<file path="config.mk">
export PLATFORM = asap7
export DESIGN_NAME = dual_issue_scheduler
export DESIGN_NICKNAME = d
export VERILOG_FILES = /design/src/rtl/dual_issue_pkg.sv /design/src/rtl/dual_issue_scheduler_hazard.sv /design/src/rtl/dual_issue_scheduler.sv
export SDC_FILE = /design/constraint.sdc
export NUM_CORES = 1
export LEC_CHECK = 0
export BUFFER_PORTS_ARGS = -buffer_cell BUFx2_ASAP7_75t_R
export CORE_ASPECT_RATIO = 0.75
export CORE_MARGIN = 2.5
export CORE_UTILIZATION = 55
export CORNER = TC
export CTS_CLUSTER_DIAMETER = 5
export DETAILED_ROUTE_END_ITERATION = 16
export PLACE_DENSITY = 0.77
export SLEW_MARGIN = 20
export SYNTH_ARGS = -nofsm -noshare
export SYNTH_HDL_FRONTEND = slang
export SYNTH_HIERARCHICAL = 1
export SYNTH_MINIMUM_KEEP_SIZE = 0
export SYNTH_SLANG_ARGS = --single-unit
</file>
<file path="constraint.sdc">
# times in ps, capacitances in fF
create_clock -name clk -period 1020 [get_ports clk]
set_input_delay 51 -clock clk [delete_from_list [all_inputs] [get_ports clk]]
set_output_delay 51 -clock clk [all_outputs]
set_load 5 [all_outputs]
</file>
<file path="src/rtl/dual_issue_pkg.sv">
// Shared instruction-decode definitions for the dual-issue scheduler and decode hazard logic.
package dual_issue_pkg;

  localparam logic [5:0] OP_RTYPE = 6'h00;
  localparam logic [5:0] OP_J     = 6'h02;
  localparam logic [5:0] OP_JAL   = 6'h03;
  localparam logic [5:0] OP_BEQ   = 6'h04;
  localparam logic [5:0] OP_BNE   = 6'h05;
  localparam logic [5:0] OP_LW    = 6'h23;
  localparam logic [5:0] OP_SW    = 6'h2B;
  localparam logic [5:0] FN_JR    = 6'h08;

  typedef enum logic [1:0] {CLS_ALU, CLS_MEM, CLS_CTRL} instr_cls_e;

  typedef struct packed {
    logic       valid;
    logic [4:0] rd;
  } dest_t;

  function automatic dest_t dest_reg(input logic [31:0] instr);
    dest_t d;
    d = '{valid: 1'b0, rd: 5'd0};
    case (instr[31:26])
      OP_RTYPE: if (instr[5:0] != FN_JR) d = '{valid: 1'b1, rd: instr[15:11]};
      OP_JAL:   d = '{valid: 1'b1, rd: 5'd31};
      OP_J, OP_BEQ, OP_BNE, OP_SW: d = '{valid: 1'b0, rd: 5'd0};
      default:  d = '{valid: 1'b1, rd: instr[20:16]};
    endcase
    return d;
  endfunction

  function automatic instr_cls_e instr_class(input logic [31:0] instr);
    instr_cls_e c;
    c = CLS_ALU;
    case (instr[31:26])
      OP_LW, OP_SW:               c = CLS_MEM;
      OP_J, OP_JAL, OP_BEQ, OP_BNE: c = CLS_CTRL;
      OP_RTYPE: if (instr[5:0] == FN_JR) c = CLS_CTRL;
      default:                    c = CLS_ALU;
    endcase
    return c;
  endfunction

endpackage

</file>
<file path="src/rtl/dual_issue_scheduler_hazard.sv">
// Combinational pair-split decision for two adjacent instructions (older in slot 0).
module pair_hazard_check
  import dual_issue_pkg::*;
(
  input  logic [31:0] i_instr0,
  input  logic [31:0] i_instr1,
  output logic        o_split
);

  dest_t      w_d0, w_d1;
  instr_cls_e w_c0, w_c1;
  logic       w_raw, w_waw, w_mem, w_ctrl, w_link, w_e1_jr, w_e1_jal;

  always_comb begin
    w_d0     = dest_reg(i_instr0);
    w_d1     = dest_reg(i_instr1);
    w_c0     = instr_class(i_instr0);
    w_c1     = instr_class(i_instr1);
    w_e1_jr  = (i_instr1[31:26] == OP_RTYPE) && (i_instr1[5:0] == FN_JR);
    w_e1_jal = (i_instr1[31:26] == OP_JAL);
    // $0 writes are architecturally discarded, so they never order a pair
    w_raw    = w_d0.valid && (w_d0.rd != 5'd0) &&
               ((w_d0.rd == i_instr1[25:21]) || (w_d0.rd == i_instr1[20:16]));
    w_waw    = w_d0.valid && w_d1.valid && (w_d0.rd != 5'd0) && (w_d0.rd == w_d1.rd);
    w_mem    = (w_c0 == CLS_MEM) && (w_c1 == CLS_MEM);
    w_ctrl   = (w_c0 == CLS_CTRL);
    w_link   = (w_e1_jr || w_e1_jal) && w_d0.valid && (w_d0.rd == 5'd31);
    o_split  = w_raw || w_waw || w_mem || w_ctrl || w_link;
  end

endmodule

</file>
<file path="src/rtl/dual_issue_scheduler.sv">
// Circular instruction queue between dual fetch and decode, issuing one or two oldest entries per cycle.
module dual_issue_scheduler
  import dual_issue_pkg::*;
#(
  parameter int unsigned DEPTH = 4,
  parameter int unsigned IW    = 32,
  parameter int unsigned PCW   = 11
) (
  input  logic           clk,
  input  logic           rst,
  input  logic           flush,
  input  logic [1:0]     in_valid,
  input  logic [IW-1:0]  in_instr0,
  input  logic [IW-1:0]  in_instr1,
  input  logic [PCW-1:0] in_pc0,
  output logic           in_ready,
  input  logic           out_ready,
  output logic [1:0]     out_valid,
  output logic [IW-1:0]  out_instr0,
  output logic [IW-1:0]  out_instr1,
  output logic [PCW-1:0] out_pc0,
  output logic [PCW-1:0] out_pc1,
  output logic [15:0]    dual_cnt,
  output logic [15:0]    single_cnt
);

  localparam int unsigned AW = $clog2(DEPTH);
  localparam int unsigned CW = AW + 1;

  logic [IW-1:0]  r_instr [DEPTH];
  logic [PCW-1:0] r_pc    [DEPTH];
  logic [AW-1:0]  r_head, r_tail;
  logic [CW-1:0]  r_count;
  logic [15:0]    r_dual_cnt, r_single_cnt;

  logic [AW-1:0]  w_head1, w_tail1;
  logic [IW-1:0]  w_e0_instr, w_e1_instr;
  logic           w_split;
  logic [1:0]     w_enq_n, w_deq_n;

  assign w_head1    = r_head + AW'(1);
  assign w_tail1    = r_tail + AW'(1);
  assign w_e0_instr = r_instr[r_head];
  assign w_e1_instr = r_instr[w_head1];

  pair_hazard_check u_hazard (
    .i_instr0 (w_e0_instr[31:0]),
    .i_instr1 (w_e1_instr[31:0]),
    .o_split  (w_split)
  );

  always_comb begin
    in_ready     = (r_count <= CW'(DEPTH - 2));
    out_valid[0] = (r_count >= CW'(1));
    out_valid[1] = (r_count >= CW'(2)) && !w_split;
    out_instr0   = w_e0_instr;
    out_instr1   = w_e1_instr;
    out_pc0      = r_pc[r_head];
    out_pc1      = r_pc[w_head1];
    dual_cnt     = r_dual_cnt;
    single_cnt   = r_single_cnt;

    w_enq_n = 2'd0;
    if (in_ready && !flush) begin
      if (in_valid == 2'b11)      w_enq_n = 2'd2;
      else if (in_valid == 2'b01) w_enq_n = 2'd1;
    end
    w_deq_n = 2'd0;
    if (out_ready) w_deq_n = {1'b0, out_valid[0]} + {1'b0, out_valid[1]};
  end

  always_ff @(posedge clk) begin
    if (w_enq_n != 2'd0) begin
      r_instr[r_tail] <= in_instr0;
      r_pc[r_tail]    <= in_pc0;
    end
    if (w_enq_n == 2'd2) begin
      r_instr[w_tail1] <= in_instr1;
      r_pc[w_tail1]    <= in_pc0 + PCW'(1);
    end
  end

  always_ff @(posedge clk or negedge rst) begin
    if (!rst) begin
      r_head       <= '0;
      r_tail       <= '0;
      r_count      <= '0;
      r_dual_cnt   <= '0;
      r_single_cnt <= '0;
    end else begin
      if (flush) begin
        r_head  <= '0;
        r_tail  <= '0;
        r_count <= '0;
      end else begin
        r_head  <= r_head + AW'(w_deq_n);
        r_tail  <= r_tail + AW'(w_enq_n);
        r_count <= r_count + CW'(w_enq_n) - CW'(w_deq_n);
      end
      if (out_ready && out_valid == 2'b11) r_dual_cnt   <= r_dual_cnt + 16'd1;
      if (out_ready && out_valid == 2'b01) r_single_cnt <= r_single_cnt + 16'd1;
    end
  end

endmodule
</file>
==> results of run 1 <==
[cell usage in the layout (no fill, tap or decap), types with 3 or more instances in the layout]
cell type and count:
BUFx2 376, INVx5 4, OA21x2 118, AND5x1 7, AOI21x1 45, BUFx8 4
AO21x1 112, AND2x2 50, XNOR2x2 36, OR4x1 8, BUFx10 5, XOR2x2 16
AO32x1 6, AO221x1 112, INVx2 5, BUFx16f 30, DFFHQNx1 172, NOR2x1 88
OR5x1 7, AOI221x1 6, OR2x2 9, NAND2x1 190, INVx1 220, OAI21x1 14
OAI22x1 4, BUFx6f 3, OA211x2 135, OR3x1 24, XNOR2x1 4, OA22x2 3
AND4x1 10, BUFx3 13, AND3x1 11, DFFASRHQNx1 39, TIEHIx1 39
[registers in the layout (all words and copies together), names as in the netlist]
register    flops
single_cnt     16
r_tail          2
r_pc           44
dual_cnt       16
r_count         3
r_head          2
r_instr       128
[layout make-up]
type	instances	area, um^2	area share, %
clock buffers	42	10.98	4.682
multi-input cells	1030	111.3	47.49
inverters	225	9.914	4.228
well taps	118	3.441	1.467
repair buffers	390	29.47	12.57
tie cells	39	1.706	0.7275
clock inverters	15	2.683	1.144
flip-flops and latches	211	64.94	27.70
[what timing repair did]
item | in CTS | in global routing
hold endpoints to repair | 187 | 15
gates resized for setup | 0 | 0
hold buffers | 158 | 12
setup buffers | 0 | 0
[worst max-delay path: stages, from the launching register on]
cell and delay, ps:
DFFASRHQNx1 67, BUFx6f 35, OA211x2 88, AO21x1 37, OR3x1 41, INVx2 14, AND4x1 57, AOI221x1 56
XNOR2x1 37, OR5x1 48, OA211x2 34, OAI21x1 11, AO21x2 26, INVx2 13, OR5x1 74, OR5x1 63
OR3x1 40, XNOR2x1 14
[per-layer routing]
metal	vias to the layer above	wire [um]	global-route usage [%]
M4	232	886	3.870
M1	6158	-	-
M3	1593	2564	21.80
M2	8728	1771	25.04
M5	2	204	2.143
M6	0	0	0
M7	-	0	0
[worst paths after layout]
| kind | from | end | slack [ps] | depth (start not counted) |
|---|---|---|---|---|
| setup reg to reg | r_head[0]$_DFF_PN0_ | single_cnt[15]$_DFFE_PN0P_ | 187 | 17 |
| hold / removal | in_instr0[8] | r_instr[3][8]$_DFFE_PP_ | 3 | 3 |
| setup / recovery | r_head[0]$_DFF_PN0_ | single_cnt[15]$_DFFE_PN0P_ | 187 | 17 |
| hold reg to reg | r_pc[1][4]$_DFFE_PP_ | r_pc[1][4]$_DFFE_PP_ | 53 | 1 |
| min in group asynchronous | rst | single_cnt[8]$_DFFE_PN0P_ | 8 | 3 |
| max in group asynchronous | rst | single_cnt[2]$_DFFE_PN0P_ | 924 | 4 |
[through the flow]
stage	setup WS (ps)	total power [mW]	hold slack, ps	util [%]
floorplan	256.5	1.635	29.84	-
global placement	234.8	1.876	53.29	60.09
detailed placement	224.7	1.891	53.62	60.09
CTS	224.8	2.287	0.1355	67.37
global route	165.3	2.360	0.009437	67.81
finish	187.3	2.293	2.696	67.81
[cells by family (layout without fill, tap and decap cells)]
kind of cell    Yosys count  count (layout)
compound gates          560             560
simple gates            411             411
buf+inv                 356             672
flops                   211             211
xor+xnor                 56              56
fa+ha+maj                 3               3
other cells               1              39
[power groups by stage]
stage / combinational, mW / clock [mW] / sequential (mW)
final: 1.37 / 0.368 / 0.551
after floorplan: 1.09 / 0 / 0.545
after global routing: 1.43 / 0.377 / 0.558
after CTS: 1.37 / 0.368 / 0.550
after global placement: 1.32 / 0 / 0.555
after detailed placement: 1.34 / 0 / 0.556
==> flow_summary.json, run 1 <==
{
  "core_area_um2": 345.8,
  "finalSetupTns_ps": 0,
  "io_buffers": 201,
  "avgSynthCellArea_um2": 0.1225,
  "cts_tree": "done",
  "seqPwrFrac_pct": 24.0,
  "final_nets": 2011,
  "status": "complete, no violations",
  "dp.cells": 1841,
  "min_path_type": "input port to flip-flop",
  "insertedDiodeCount": 0,
  "ys_seq_area_share_pct": 33.16,
  "leakage_nw": 187.3,
  "dpl_cell_area_um2": 207.8,
  "rsz0062_at_grt": "no",
  "switching_power_uw": 968.3,
  "cts_buffer_depth": 3,
  "p_int_mw": 1.324,
  "maxCapViolCount": 0,
  "yosys.area_share.simple_pct": 19.05,
  "skew_ps": 10.98,
  "postSynth.asyncResetShare_pct": 18.48,
  "required_ps": 1098,
  "fill_cells": 1725,
  "synth_area_um2": 195.8,
  "synth_xor_area_share_pct": 4.617,
  "drv_slew": 0,
  "syn_inst": 1598,
  "synth-main-ff-cell": "DFFHQNx1",
  "wirelength_mm": 5.426,
  "die-area_um2": 571.6,
  "power.density_nw_per_um2": 9778,
  "setup_violations": 0,
  "synth_cell_type_count": 40,
  "clk_latency_ps": 99,
  "routabilityCongestion": 0.5873,
  "grt_usage_pct": 10.88,
  "first_pass_iters": 5,
  "worst_pin_slew_ps": 253.8,
  "start_kind": "flip-flop",
  "die_h_um": 21.34,
  "syn_to_final_growth_pct": 19.75,
  "synth-seq-cells": 211,
  "fmax_ghz": 1.201,
  "grt_first_pass_wirelength_mm": 8.088,
  "ys_warn_count": 33,
  "postRouteAntennaNets": 0,
  "fin_cells": 2070,
  "vias": 16710,
  "cts_root_buffer": "BUFx8",
  "cts.sinks": 211,
  "yosys.area.top_type": "DFFHQNx1",
  "wire_per_inst_um": 2.621,
  "path_class": "flip-flop to flip-flop",
  "drc": 0,
  "synthTopCellsByArea": "DFFHQNx1, NAND2x1, AO221x1, OA211x2, DFFASRHQNx1",
  "synthAdderAreaFrac_pct": 0.2755,
  "grt.overflow.total": 0,
  "relSlewSlack_pct": 20.70,
  "finalHoldViolations": 0,
  "io_pins": 202,
  "detail_route.iter0.violations": 485,
  "ctsHtreeMaxLevel": 1,
  "start_util_pct": 56.62,
  "ir_drop_mv": 4.780,
  "grt_max_degree": 151,
  "end_kind": "flip-flop",
  "period_minus_slack_ps": 832.7,
  "synth_compound_area_share_pct": 32.92,
  "cp_data_arrival_time_ps": 910,
  "fp.dieW_um": 26.79,
  "pwr-share-comb_pct": 60.0,
  "grt_pass1_vias": 14630,
  "yosysTopAreaCellShare_pct": 25.61,
  "synth.most_common_cell": "INVx1",
  "period_share_pct": 81.64,
  "core.rowCount": 59,
  "numCtsBuffers": 31,
  "clkPwrFrac_pct": 16.0,
  "dpl.hpwl_mm": 3.479,
  "switching_share_pct": 42.23,
  "yosys-top-cells-count": "INVx1, NAND2x1, DFFHQNx1",
  "drive_gt1_share_pct": 42.37,
  "synth_comb_area_leader": "compound AO/OA/AOI/OAI gates",
  "clk_pin_slew_ps": 12,
  "via_per_inst": 8.074,
  "stdcell_area_um2": 234.5,
  "critical_path.max_fanout": 87
}
Power figures use the tool's default switching activity.
==> run 2: changes to the inputs <==
- clock period: 1020 -> 790 ps (I/O delays scaled with it)
==> run 2 against run 1 <==
Sequential power is 29% higher. Cell count is 2.4% higher. Clock skew is 1.3 ps higher. Register-to-register slack worse by 170 ps. Largest power group unchanged. Total power is 34% higher. Die area stayed put. Worst setup slack worse by 170 ps. Critical path depth is 2 higher. Clock power is 49% higher.
==> flow_summary.json, run 2 (synthesized netlist as in run 1, its figures left out) <==
{
  "status": "complete, no violations",
  "regMostFlops": "r_instr",
  "die-area_um2": 571.6,
  "final.hold.worst_slack_ps": 1.276,
  "core_area_um2": 345.8,
  "relSlewSlack_pct": 23.76,
  "pwr-share-comb_pct": 58.9,
  "reg2reg_depth": 19,
  "cts_buffer_depth": 3,
  "grt_max_degree": 81,
  "reg_top3": "r_instr (128), r_pc (44)",
  "cts_tree": "done",
  "seqPwrFrac_pct": 23.2,
  "clkPwrFrac_pct": 17.9,
  "leakage_nw": 195.3,
  "fin_cells": 2120,
  "io_pins": 202,
  "period_share_pct": 97.74,
  "die_h_um": 21.34,
  "final_common_cell": "BUFx2",
  "finalHoldViolations": 0,
  "postRouteAntennaNets": 0,
  "dpl.hpwl_mm": 3.635,
  "detail_route.iter0.violations": 490,
  "power.density_nw_per_um2": 12730,
  "vias": 17230,
  "io_buffers": 201,
  "switching_share_pct": 41.94,
  "p_int_mw": 1.782,
  "dp.cells": 1854,
  "syn_to_final_growth_pct": 23.16,
  "numCtsBuffers": 31,
  "wl_m3_mm": 2.630,
  "grt_first_pass_wirelength_mm": 8.405,
  "maxCapViolCount": 0,
  "end_kind": "flip-flop",
  "path_class": "flip-flop to flip-flop",
  "grt_usage_pct": 11.37,
  "largest_register_ffs": 128,
  "ir_drop_mv": 6.124,
  "clk_pin_slew_ps": 13,
  "final_cell_mix": "BUFx2, INVx1, NAND2x1",
  "rsz0062_at_grt": "no",
  "insertedDiodeCount": 0,
  "wl_m2_mm": 1.872,
  "min_path_type": "input port to async pin",
  "routabilityCongestion": 0.5957,
  "fp.dieW_um": 26.79,
  "start_kind": "flip-flop",
  "first_pass_iters": 4,
  "cts.sinks": 211,
  "setup_violations": 0,
  "core.rowCount": 59,
  "fmax_ghz": 1.295,
  "finalSetupTns_ps": 0,
  "skew_ps": 12.31,
  "critical_path.max_fanout": 59,
  "grt_pass1_vias": 15210,
  "stdcell_area_um2": 241.2,
  "period_minus_slack_ps": 772.1,
  "wire_per_inst_um": 2.682,
  "start_util_pct": 56.62,
  "fill_cells": 1743,
  "required_ps": 864,
  "drive_gt1_share_pct": 43.86,
  "dpl_cell_area_um2": 208.8,
  "switching_power_mw": 1.288,
  "drc": 0,
  "clk_latency_ps": 102,
  "ctsHtreeMaxLevel": 1,
  "via_per_inst": 8.126,
  "wirelength_mm": 5.685,
  "final_nets": 2061,
  "grt.overflow.total": 0,
  "cts_root_buffer": "BUFx8",
  "reg2reg_slack_ps": 18,
  "drv_slew": 0,
  "cp_data_arrival_time_ps": 846,
  "wl_m4_um": 922,
  "worst_pin_slew_ps": 244.0
}
run 2: metal layers:
metal,vias to the layer above,part of all wire (%),GRT usage [%]
M7,-,0,0
M6,0,0.035,0
M5,4,4.5,2.889
M4,253,16,4.134
M3,1591,46,22.48
M2,9123,33,25.88
M1,6256,-,-
run 2: power groups by stage:
| stage | Sequential, mW | Combinational [mW] | Clock (mW) |
|---|---|---|---|
| CTS | 0.711 | 1.79 | 0.549 |
| finish | 0.712 | 1.81 | 0.549 |
| floorplan | 0.703 | 1.41 | 0 |
| detailed placement | 0.719 | 1.74 | 0 |
| global placement | 0.718 | 1.72 | 0 |
| global route | 0.721 | 1.87 | 0.562 |
run 2: stage by stage:
step / power [mW] / utilization [%] / worst slack, ps
after floorplan: 2.111 / - / 26.46
after global placement: 2.441 / 60.38 / 36.79
after detailed placement: 2.456 / 60.38 / 24.92
after CTS: 3.047 / 69.51 / 22.93
after global routing: 3.156 / 69.74 / 1.002
final: 3.070 / 69.74 / 17.87
run 2: cell type report:
cell class                 instances  area [um^2]  area share [%]
timing repair buffer             440        33.15           13.75
clock buffer                      38        12.25           5.079
clock inverter                    19        4.389           1.820
tap                              118        3.441           1.427
multi-input combinational       1030        111.4           46.18
tie                               39        1.706          0.7074
inverter                         225        9.914           4.111
sequential                       211        64.94           26.93
run 2: worst max-delay path, cell delays in order, from the launching register on:
cell and delay [ps]:
DFFASRHQNx1 66, BUFx10 43, BUFx6f 37, NAND2x1 13, OA21x2 25, AO21x1 36
INVx1 22, OA211x2 47, OAI21x1 32, AOI221x1 55, OR4x1 48, OR3x1 29
OA211x2 39, OAI21x1 12, AO21x2 27, INVx2 13, OR5x2 72, OR5x1 60
OR3x1 41, XNOR2x1 14
run 2: final timing paths:
| check | startpoint | endpoint |
|---|---|---|
| worst max-delay path | r_head[1]$_DFF_PN0_ | single_cnt[15]$_DFFE_PN0P_ |
| worst min-delay path | rst | single_cnt[6]$_DFFE_PN0P_ |
| worst min register to register | r_pc[1][2]$_DFFE_PP_ | r_pc[1][2]$_DFFE_PP_ |
| max in group asynchronous | rst | dual_cnt[14]$_DFFE_PN0P_ |
| worst max register to register | r_head[1]$_DFF_PN0_ | single_cnt[15]$_DFFE_PN0P_ |
| min in group clk | in_instr0[15] | r_instr[2][15]$_DFFE_PP_ |
run 2: repair_timing:
item / 4_1_cts / 5_1_grt
endpoints found under the setup margin: 0 / 2
resized for setup: 0 / 5
endpoints found under the hold margin: 210 / 0
hold buffers: 205 / 0
setup buffers: 0 / 2
